[src/rtl/ring_pe_eject.sv]
// ring_pe_eject
// -----------------------------------------------------------------------------
// Ejection-side port of a gold-ring router node. Packets already routed to this
// node arrive on the clockwise (cw) and counter-clockwise (ccw) channels and are
// handed to the local processing element (PE). One packet is held per virtual
// channel (VC). The ring-wide polarity signal interleaves the two VCs: in each
// cycle VC[polarity] may be written and VC[~polarity] may be read.
//
// Packet format: [63] VC, [62] direction, [61:56] reserved, [55:48] hop,
//                [47:0] payload.
//
// Ports:
//   clk        in   1   single clock, rising edge
//   reset      in   1   synchronous, active-high
//   polarity   in   1   ring phase, toggles every cycle
//   cwsi       in   1   cw channel has a packet for this node
//   cwdi       in  64   cw packet
//   cwri       out  1   cw packet accepted this cycle
//   ccwsi      in   1   ccw channel has a packet for this node
//   ccwdi      in  64   ccw packet
//   ccwri      out  1   ccw packet accepted this cycle
//   peso       out  1   packet valid to PE
//   pedo       out 64   packet to PE (zero when peso=0)
//   pero       in   1   PE ready
//   err_hop    out  1   one-cycle pulse: non-zero-hop packet dropped
//   eject_cnt  out 16   packets delivered to PE, wraps
//
// Build option:
//   EJECT_HOP_CHECK_EN  when defined, a granted packet with non-zero hop is
//                       accepted but dropped and flagged on err_hop. When
//                       undefined every granted packet is stored and err_hop
//                       is tied low.
// -----------------------------------------------------------------------------
module ring_pe_eject (
  input  logic        clk,
  input  logic        reset,
  input  logic        polarity,
  input  logic        cwsi,
  input  logic [63:0] cwdi,
  output logic        cwri,
  input  logic        ccwsi,
  input  logic [63:0] ccwdi,
  output logic        ccwri,
  output logic        peso,
  output logic [63:0] pedo,
  input  logic        pero,
  output logic        err_hop,
  output logic [15:0] eject_cnt
);

  logic [1:0][63:0] pkt_buf_r;
  logic [1:0]       full_r;
  logic             rr_r;
  logic [15:0]      eject_cnt_r;

  logic             wr_idx_s;
  logic             rd_idx_s;
  logic             cw_elig_s;
  logic             ccw_elig_s;
  logic             contend_s;
  logic             cw_gnt_s;
  logic             ccw_gnt_s;
  logic             any_gnt_s;
  logic [63:0]      win_pkt_s;
  logic             store_s;
  logic             peso_s;
  logic [63:0]      pedo_s;
  logic             xfer_s;

  // Phase indices: write entry follows polarity, read entry is the other one,
  // so a single entry is never written and read in the same cycle.
  assign wr_idx_s = polarity;
  assign rd_idx_s = ~polarity;

  // Eligibility and round-robin grant; the only combinational input-to-output path.
  always_comb begin
    cw_elig_s  = 1'b0;
    ccw_elig_s = 1'b0;
    cw_gnt_s   = 1'b0;
    ccw_gnt_s  = 1'b0;
    if (reset) begin
      cw_elig_s  = 1'b0;
      ccw_elig_s = 1'b0;
    end else begin
      // A packet whose VC bit disagrees with the phase is never accepted.
      cw_elig_s  = cwsi  & (cwdi[63]  == polarity) & ~full_r[wr_idx_s];
      ccw_elig_s = ccwsi & (ccwdi[63] == polarity) & ~full_r[wr_idx_s];
    end
    // rr_r = 0 favours cw, rr_r = 1 favours ccw; it only matters under contention.
    cw_gnt_s  = cw_elig_s  & (~ccw_elig_s | ~rr_r);
    ccw_gnt_s = ccw_elig_s & (~cw_elig_s  |  rr_r);
  end

  assign contend_s = cw_elig_s & ccw_elig_s;
  assign any_gnt_s = cw_gnt_s | ccw_gnt_s;
  assign win_pkt_s = ccw_gnt_s ? ccwdi : cwdi;
  assign cwri      = cw_gnt_s;
  assign ccwri     = ccw_gnt_s;

`ifdef EJECT_HOP_CHECK_EN
  logic hop_bad_s;
  logic err_hop_r;

  assign hop_bad_s = any_gnt_s & (win_pkt_s[55:48] != 8'h00);
  assign store_s   = any_gnt_s & ~hop_bad_s;

  // One-cycle error pulse for a packet dropped because its hop count is non-zero.
  always_ff @(posedge clk) begin
    if (reset) begin
      err_hop_r <= 1'b0;
    end else begin
      err_hop_r <= hop_bad_s;
    end
  end

  assign err_hop = err_hop_r;
`else
  assign store_s = any_gnt_s;
  assign err_hop = 1'b0;
`endif

  // PE-side view of the entry whose read phase is current.
  always_comb begin
    peso_s = full_r[rd_idx_s];
    pedo_s = 64'h0000_0000_0000_0000;
    if (peso_s) begin
      pedo_s = pkt_buf_r[rd_idx_s];
    end else begin
      pedo_s = 64'h0000_0000_0000_0000;
    end
  end

  assign xfer_s = peso_s & pero;
  assign peso   = peso_s;
  assign pedo   = pedo_s;

  // Packet storage and occupancy: set on accept, clear on PE transfer.
  always_ff @(posedge clk) begin
    if (reset) begin
      pkt_buf_r[0] <= 64'h0000_0000_0000_0000;
      pkt_buf_r[1] <= 64'h0000_0000_0000_0000;
      full_r       <= 2'b00;
    end else begin
      if (store_s) begin
        pkt_buf_r[wr_idx_s] <= win_pkt_s;
        full_r[wr_idx_s]    <= 1'b1;
      end
      if (xfer_s) begin
        full_r[rd_idx_s] <= 1'b0;
      end
    end
  end

  // Round-robin pointer: after a contended grant, favour the side that lost.
  always_ff @(posedge clk) begin
    if (reset) begin
      rr_r <= 1'b0;
    end else if (contend_s) begin
      rr_r <= ~rr_r;
    end
  end

  // Delivered-packet counter, free-running wrap at 16 bits.
  always_ff @(posedge clk) begin
    if (reset) begin
      eject_cnt_r <= 16'h0000;
    end else if (xfer_s) begin
      eject_cnt_r <= eject_cnt_r + 16'h0001;
    end
  end

  assign eject_cnt = eject_cnt_r;

endmodule

[config.mk]
export PLATFORM = ihp-sg13g2
export DESIGN_NAME = ring_pe_eject
export DESIGN_NICKNAME = d
export VERILOG_FILES = /design/src/rtl/ring_pe_eject.sv
export SDC_FILE = /design/constraint.sdc
export NUM_CORES = 1
export LEC_CHECK = 0
export BUFFER_PORTS_ARGS = -buffer_cell sg13g2_buf_2
export CORE_UTILIZATION = 31
export CTS_BUF_LIST = sg13g2_buf_2
export CTS_CLUSTER_DIAMETER = 200
export CTS_CLUSTER_SIZE = 8
export DETAILED_ROUTE_END_ITERATION = 16
export PLACE_DENSITY = 0.62
export SLEW_MARGIN = 10
export SYNTH_ARGS = -nofsm -noshare
export SYNTH_HDL_FRONTEND = slang
export SYNTH_SLANG_ARGS = --single-unit
[constraint.sdc]
create_clock -name clk -period 1.3 [get_ports clk]
set_clock_uncertainty 0.2 [all_clocks]
set_input_delay 0 -clock clk [delete_from_list [all_inputs] [get_ports clk]]
set_output_delay 0 -clock clk [all_outputs]
set_load 0.02 [all_outputs]
==> results.yml, run 1 <==
power_and_ir_drop:
  pwr-share-comb: 0.187
  p_seq_frac: 0.623
  leakagePower_nw: 1520
  intPower_mw: 8.27
  vdd_ir_drop_max_uv: 5010
  switching_power_mw: 2.05
  power_mw: 10.3
  clkPwrFrac: 0.190
  p_per_area_nw_per_um2: 394
  swShare: 0.199
synthesis:
  avgSynthCellArea_sq_um: 16.0
  synthTopCellsByArea: "dfrbpq_1, a21oi_1, o21ai_1"
  ys_seq_area_frac: 0.494
  netlist_area_sq_um: 14600
  yosys.area.top_type: "dfrbpq_1"
  syn-instance-count: 909
  synth_seq_cells: 147
  synth_cell_type_count: 27
  yosysWarnings: 1
  synth.top_cell.area_share: 0.494
clocking:
  clk_pin_slew_ns: 0.07
  cts_tree: "done"
  insertion_delay_ns: 0.43
  htree_levels: 5
  clockRootBuffer: "buf_2"
  cts_sinks: 147
  numCtsBuffers: 49
  clockBufferDepth: 3
drt:
  wl_metal2_microns: 25800
  first_iter_violations: 635
  avgViaCountPerCell: 5.69
  dr_wl_metal3_microns: 18500
  routed_wl_microns: 47500
  drc: 0
  first_pass_iters: 5
  drtAntennaViolNets: 0
  post_drt_wl_per_cell_microns: 28.2
  route.metal4.wl_microns: 3210
  num_vias: 9581
timing:
  setup_ws_ns: -0.283
  period_minus_slack_ns: 1.58
  finalCritPeriodShare: 1.22
  fmax_mhz: 632
  slew_viol_final: 0
  slew_headroom: 0.872
  grt_setup_unrepaired: "yes"
  tightestPinTransition_ns: 0.321
  setup_viol: 209
  drv_fanout: 1
  timing.final.hold_violations: 0
cells_and_area:
  diodes: 0
  layout_common_cells: "buf_2, dlygate4sd3_1, a21oi_1"
  area_growth_syn_to_layout_pct: 79.9
  mostFrequentLayoutCell: "buf_2"
  utilization: 0.572
  fillerInstances: 2351
  nets: 1808
  drive_above_1_share: 0.288
placement:
  hpwl_microns: 30000
  io_buffer_count: 216
  place_congestion: 0.533
worst_setup_path:
  end_kind: "primary output"
  crit_type: "reg2out"
  ff2ff_path_depth: 9
  critical_path.reg2reg.startpoint: "full_r[0]"
  startpoint_type: "register"
  reg2reg_to: "pkt_buf_r[24]"
  worstPathMaxFanout: 8
  arrival_ns: 1.38
  ff2ff_setup_slack_ns: -0.28
  required_ns: 1.10
outcome:
  status: "finished with violations"
  violations: "max-fanout violations, negative setup slack"
hold_path:
  min_to: "pkt_buf_r[54]"
  hp-class: "in2reg"
  worstHoldStart: "ccwsi"
  hold_depth: 6
grt:
  antenna_found_initial: 0
  grt_use_total: 0.0945
  grt_pass1_vias: 9702
  grt.overflow.total: 0
  grt_max_degree: 17
  grt_pass1_wl_microns: 69100
floorplanning:
  fp.dieH_microns: 252
  rows: 56
  die-area_sq_um: 63400
  core-area_sq_um: 45800
  start_util: 0.318
  io_pins: 218
  well_tap_count: 0
  die_w_microns: 252
flow_run:
  max_cap_violations: 0
==> per-stage QoR <==
step	instances	area, sq um	setup TNS [ns]	hold WS [ns]	setup slack (ns)
6_report	1685	26200	-47.40	0.0401	-0.283
2_1_floorplan	1055	15600	0	-0.0363	0.00775
5_1_grt	1685	26200	-67.61	-0.00408	-0.432
3_5_place_dp	1391	19000	-30.17	0.0551	-0.272
3_3_place_gp	1391	19000	-28.39	0.0498	-0.242
4_1_cts	1661	25400	-47.14	0.00115	-0.314
==> critical path, cell delays in order, from the launching register on <==
cell      delay [ns]
dfrbpq_1        0.20
buf_1           0.08
buf_1           0.08
and2_1          0.09
a21oi_2         0.04
buf_8           0.09
buf_16          0.09
buf_16          0.08
nor2_2          0.09
buf_8           0.10
==> how the worst max path moves through the flow <==
stage                             from       endpoint  slack [ns]  cells past startpoint
after floorplan           eject_cnt[5]  eject_cnt[15]       0.008                      6
after global placement       full_r[0]   pkt_buf_r[5]       -0.24                      7
after detailed placement     full_r[0]  pkt_buf_r[27]       -0.27                      7
after CTS                    full_r[0]       pedo[13]       -0.31                      9
after global routing         full_r[0]       pedo[56]       -0.43                      9
final                        full_r[0]       pedo[38]       -0.28                      9
==> cell usage after synthesis (all sizes together) <==
cell type and instances:
nand3 4, tielo 1, nand2b 3, nand4 5, a22oi 63, and2 70, nand3b 2, nor2b 1
a21oi 198, nand2 6, a21o 2, and3 65, o21ai 131, or3 2, xor2 11, dfrbpq 147
tiehi 1, and4 5, xnor2 7, nor2 81, buf 98, inv 6
==> sequential cells by signal (all words and copies together) (netlist names) <==
signal / cells
rr_r: 1
eject_cnt: 16
pkt_buf_r: 128
full_r: 2
==> kinds of logic after synthesis <==
| logic type | share of synthesized area |
|---|---|
| xor gates and xnor gates | 0.0179 |
| DFF | 0.494 |
| other | 0.000996 |
| AOI/OAI and AO/OA | 0.254 |
| buffers and inverters | 0.0722 |
| and+or+nand+nor | 0.161 |
==> area by class of cell <==
class                           instances  area (sq um)  area share
Timing Repair Buffer                  666         10800       0.411
Sequential cell                       147          7210       0.275
Multi-Input combinational cell        656          6590       0.252
Tie cell                              148          1070      0.0410
Clock buffer                           49           445      0.0170
Clock inverter                         13          70.8     0.00270
Inverter                                6          43.5     0.00166
==> per-layer routing <==
metal,part of all wire,track usage,vias up
Metal5,0.00040,0,-
Metal1,-,-,4743
Metal4,0.068,0.0125,4
Metal3,0.39,0.133,396
Metal2,0.54,0.245,4438
==> power by group through the flow <==
stage / registers (mW) / logic [mW] / clock network, mW
finish: 6.43 / 1.93 / 1.96
floorplan: 6.52 / 0.579 / 0
CTS: 6.43 / 1.76 / 2.01
detailed placement: 6.54 / 1.09 / 0
global placement: 6.53 / 1.08 / 0
global route: 6.43 / 2.06 / 2.24
==> timing repair <==
| action | 4_1_cts | 5_1_grt |
|---|---|---|
| gates resized for setup | 277 | 54 |
| pin swaps | 123 | 49 |
| endpoints found under the hold margin | 147 | 17 |
| setup buffers | 35 | 19 |
| hold buffers | 182 | 8 |
| endpoints found under the setup margin | 204 | 212 |
Note: power is estimated with default switching activity, not from simulation.
==> run 2, diff against run 1 <==
--- a/config.mk
+++ b/config.mk
@@ -6,6 +6,7 @@
 export NUM_CORES = 1
 export LEC_CHECK = 0
 export BUFFER_PORTS_ARGS = -buffer_cell sg13g2_buf_2
+export CORE_MARGIN = 20
 export CORE_UTILIZATION = 31
 export CTS_BUF_LIST = sg13g2_buf_2
 export CTS_CLUSTER_DIAMETER = 200
==> results.yml, run 2 (same netlist as run 1, synthesis figures left out) <==
placement:
  place_congestion: 0.539
  post-place-cells: 1365
  io_buffer_count: 216
  placed_area_sq_um: 18800
  hpwl_microns: 30200
  pre_cts_ws_ns: -0.248
timing:
  slew_headroom: 0.921
  tns_ns: -41.44
  timing.final.hold_violations: 0
  tightestPinTransition_ns: 0.199
  grt_setup_unrepaired: "yes"
  setup_ws_ns: -0.329
  setup_viol: 206
  finalCritPeriodShare: 1.25
  drv_fanout: 1
  period_minus_slack_ns: 1.63
  slew_viol_final: 0
  fmax_mhz: 614
  hold_slack_ns: 0.0440
hold_path:
  worstHoldStart: "polarity"
  hp-class: "in2reg"
worst_setup_path:
  worstPathMaxFanout: 7
  arrival_ns: 1.73
  end_kind: "register"
  required_ns: 1.40
  critical_path.reg2reg.startpoint: "full_r[0]"
  cp-startpoint: "full_r[0]"
  startpoint_type: "register"
  crit_type: "reg2reg"
grt:
  antenna_found_initial: 0
  grt_pass1_wl_microns: 67700
  grt.overflow.total: 0
  grt_use_total: 0.0896
  grt_max_degree: 17
  grt_pass1_vias: 9359
drt:
  routed_wl_microns: 46100
  num_vias: 9431
  avgViaCountPerCell: 5.67
  drc: 0
  dr_wl_metal3_microns: 18300
  highest_layer: "Metal5"
  wl_metal2_microns: 25200
  post_drt_wl_per_cell_microns: 27.7
  drtAntennaViolNets: 0
  route.metal4.wl_microns: 2520
  first_pass_iters: 5
  first_iter_violations: 578
clocking:
  htree_levels: 5
  cts_tree: "done"
  cts_sinks: 147
  insertion_delay_ns: 0.44
  clockBufferDepth: 3
  clk_pin_slew_ns: 0.07
  numCtsBuffers: 49
  clockRootBuffer: "buf_2"
floorplanning:
  core-area_sq_um: 45800
  well_tap_count: 0
  die-area_sq_um: 66000
  die_w_microns: 257
  fp.dieH_microns: 257
  io_pins: 218
  start_util: 0.318
  rows: 56
power_and_ir_drop:
  power_mw: 10.2
  vdd_ir_drop_max_uv: 6550
  p_per_area_nw_per_um2: 399
  leakagePower_nw: 1550
cells_and_area:
  utilization: 0.557
  final_area_sq_um: 25500
  fin_cells: 1664
  layout_common_cells: "buf_2, dlygate4sd3_1, a21oi_1"
  nets: 1787
  regMostFlops: "pkt_buf_r"
  largest_reg_flops: 128
  drive_above_1_share: 0.286
  mostFrequentLayoutCell: "buf_2"
  diodes: 0
  fillerInstances: 2335
  area_growth_syn_to_layout_pct: 75.3
outcome:
  status: "finished with violations"
  violations: "max-fanout violations, negative setup slack"
flow_run:
  max_cap_violations: 0
## run 2: cell count changes in the layout (fill, tap and decap cells not counted), moves of 4 or more
| cell | before | now |
|---|---|---|
| buf_4 | 7 | 12 |
| buf_16 | 50 | 32 |
| buf_2 | 228 | 224 |
| dlygate4sd3_1 | 190 | 202 |
| buf_1 | 121 | 105 |
| nor2_1 | 20 | 16 |
| nor2_2 | 61 | 65 |
## run 2: critical path: stages (launching register included)
cell	delay, ns
dfrbpq_2	0.20
or3_1	0.16
a21o_1	0.13
o21ai_1	0.15
buf_8	0.12
buf_1	0.08
buf_8	0.08
buf_16	0.07
buf_8	0.07
a22oi_1	0.12
a21oi_1	0.09
## run 2: path summary, 6_finish.rpt
kind                                  endpoint  slack, ns  cells after the start
worst max-delay path             pkt_buf_r[96]      -0.33                     10
worst min-delay path            pkt_buf_r[123]       0.04                      8
worst max register to register   pkt_buf_r[96]      -0.33                     10
worst min register to register   pkt_buf_r[63]       0.08                      1
## run 2: what timing repair did
action	CTS	global route
resized for setup	233	50
endpoints found under the hold margin	147	23
pin swaps	178	53
hold buffers	191	11
setup buffers	40	27
endpoints found under the setup margin	205	210
## run 2: cell type report
cell class | count | area (sq um) | area share
repair buffers | 645 | 10100 | 0.395
flip-flops and latches | 147 | 7210 | 0.282
multi-input cells | 656 | 6600 | 0.259
tie cells | 148 | 1070 | 0.0421
clock buffers | 49 | 445 | 0.0174
clock inverters | 13 | 70.8 | 0.00277
inverters | 6 | 58.1 | 0.00227
## run 2: report_power, final
group / switching (mW) / internal (mW) / total (mW)
clock: 1.18 / 0.774 / 1.95
combinational: 0.756 / 1.05 / 1.80
sequential: 0.0748 / 6.36 / 6.43
## run 2: per-layer routing
layer,global-route usage,vias to the layer above
Metal4,0.00563,7
Metal2,0.238,4349
Metal3,0.128,379
Metal1,-,4696
Metal5,0,-
==> run 3, diff against run 2 <==
--- a/config.mk
+++ b/config.mk
@@ -6,13 +6,15 @@
 export NUM_CORES = 1
 export LEC_CHECK = 0
 export BUFFER_PORTS_ARGS = -buffer_cell sg13g2_buf_2
+export CELL_PAD_IN_SITES_DETAIL_PLACEMENT = 0
+export CELL_PAD_IN_SITES_GLOBAL_PLACEMENT = 1
 export CORE_MARGIN = 20
 export CORE_UTILIZATION = 31
 export CTS_BUF_LIST = sg13g2_buf_2
 export CTS_CLUSTER_DIAMETER = 200
 export CTS_CLUSTER_SIZE = 8
 export DETAILED_ROUTE_END_ITERATION = 16
-export PLACE_DENSITY = 0.62
+export PLACE_DENSITY = 0.63
 export SLEW_MARGIN = 10
 export SYNTH_ARGS = -nofsm -noshare
 export SYNTH_HDL_FRONTEND = slang
==> constraint.sdc (replaced) <==
create_clock -name clk -period 1.8 [get_ports clk]
set_clock_uncertainty 0.2 [all_clocks]
set_input_delay 0 -clock clk [delete_from_list [all_inputs] [get_ports clk]]
set_output_delay 0 -clock clk [all_outputs]
set_load 0.02 [all_outputs]
==> results.yml, run 3 (same netlist as run 1, synthesis figures left out) <==
outcome:
  status: "finished with violations"
  violations: "max-fanout violations"
drt:
  routed_wl_microns: 42800
  route.metal4.wl_microns: 934
  first_iter_violations: 380
  drtAntennaViolNets: 0
  drc: 0
  wl_metal2_microns: 23600
  dr_wl_metal3_microns: 18200
  first_pass_iters: 4
  avgViaCountPerCell: 5.45
  num_vias: 8743
  post_drt_wl_per_cell_microns: 26.7
clocking:
  htree_levels: 5
  clk_pin_slew_ns: 0.06
  insertion_delay_ns: 0.42
  numCtsBuffers: 49
  clockRootBuffer: "buf_2"
  cts_sinks: 147
  cts_tree: "done"
  clockBufferDepth: 3
worst_setup_path:
  reg2reg_to: "full_r[0]"
  end_kind: "register"
  crit_chain: "nand3b_1 -> a21oi_2 -> dlygate4sd3_1 -> o21ai_1 -> a21oi_1 -> dlygate4sd3_1"
  ff2ff_setup_slack_ns: 0.06
  critPathTopFamily: "buffers and inverters"
  slowest_stage: "dlygate4sd3_1"
  ff2ff_path_depth: 6
  critical_path.reg2reg.startpoint: "full_r[1]"
  startpoint_type: "register"
  crit_path_frequent_cell: "dlygate4sd3_1"
  crit_buf_inv: 2
  required_ns: 1.90
  arrival_ns: 1.83
  slowest_delay_ns: 0.40
  worstPathMaxFanout: 4
  crit_type: "reg2reg"
grt:
  grt.overflow.total: 0
  antenna_found_initial: 0
  grt_use_total: 0.0823
  grt_pass1_vias: 9096
  grt_pass1_wl_microns: 62500
  grt_max_degree: 17
timing:
  tightestPinTransition_ns: 0.335
  finalCritPeriodShare: 0.964
  tns_ns: 0
  slew_viol_final: 0
  fmax_mhz: 576
  setup_viol: 0
  grt_setup_unrepaired: "yes"
  hold_slack_ns: 0.0575
  slew_headroom: 0.866
  period_minus_slack_ns: 1.74
  drv_fanout: 1
  timing.final.hold_violations: 0
power_and_ir_drop:
  leakagePower_nw: 1630
  p_per_area_nw_per_um2: 321
  vdd_ir_drop_max_uv: 3740
placement:
  place_congestion: 0.551
  io_buffer_count: 216
  hpwl_microns: 30400
hold_path:
  min_to: "pkt_buf_r[25]"
  hp-class: "in2reg"
  worstHoldStart: "polarity"
  hold_depth: 7
flow_run:
  max_cap_violations: 0
cells_and_area:
  diodes: 0
  utilization: 0.478
  regMostFlops: "pkt_buf_r"
  layout_common_cells: "buf_2, dlygate4sd3_1, a21oi_1"
  nets: 1728
  drive_above_1_share: 0.199
  mostFrequentLayoutCell: "buf_2"
  largest_reg_flops: 128
  area_growth_syn_to_layout_pct: 50.3
floorplanning:
  well_tap_count: 0
  rows: 56
  io_pins: 218
  die_w_microns: 257
  die-area_sq_um: 66000
  start_util: 0.318
  core-area_sq_um: 45800
  fp.dieH_microns: 257
-- run 3: changes by cell type in the layout (fill, tap and decap cells not counted), sizes merged --
cell	previous run	this run
buf	492	430
dlygate4sd2	0	1
dlygate4sd3	202	204
-- run 3: timing repair --
item                                    4_1_cts  5_1_grt
setup buffers                                 1        9
gates cloned                                  0        0
hold endpoints to repair                    147       43
hold buffers                                179       27
endpoints found under the setup margin       39       32
resized for setup                             7       13
pin swaps                                     1        3
-- run 3: metal layers --
metal	global-route usage	up-vias	part of all wire
Metal4	0.00238	0	0.022
Metal3	0.128	147	0.43
Metal5	0	-	0
Metal2	0.207	4020	0.55
Metal1	-	4576	-
-- run 3: how the worst max path moves through the flow --
stage          slack, ns  cells after the start              to    startpoint
2_1_floorplan       0.48                      6   eject_cnt[15]  eject_cnt[4]
3_3_place_gp        0.16                      8   pkt_buf_r[96]     full_r[0]
3_5_place_dp        0.15                      8  pkt_buf_r[112]     full_r[0]
4_1_cts            0.005                      6  pkt_buf_r[127]     full_r[0]
5_1_grt           -0.007                      8           ccwri     full_r[1]
6_report            0.06                      6       full_r[0]     full_r[1]
-- run 3: stage by stage --
stage	instances	area, sq um	power [mW]	setup slack [ns]
after floorplan	1055	15600	5.13	0.482
after global placement	1329	17900	5.41	0.158
after detailed placement	1329	17900	5.41	0.155
after CTS	1571	21400	7.01	0.00546
after global routing	1605	21900	7.32	-0.00722
final	1605	21900	7.02	0.0649
-- run 3: tightest hold or removal path: cells and delay by family --
kind | cells | cell delay (ns)
AND/OR/NAND/NOR | 1 | 0.09
buffers and inverters | 3 | 0.28
AO/OA/AOI/OAI | 3 | 0.25
-- run 3: layout make-up --
class                           count  area (sq um)
Sequential cell                   147          7200
Multi-Input combinational cell    656          6320
Inverter                            6          36.3
Fill cell                        2770         23900
Clock inverter                     13          70.8
Timing Repair Buffer              586          6760
Tie cell                          148          1070
Clock buffer                       49           445
-- run 3: power by group --
group / internal, mW / total [mW] / switching [mW]
Combinational: 0.516 / 0.981 / 0.465
Clock: 0.558 / 1.39 / 0.832
Sequential: 4.59 / 4.65 / 0.0537
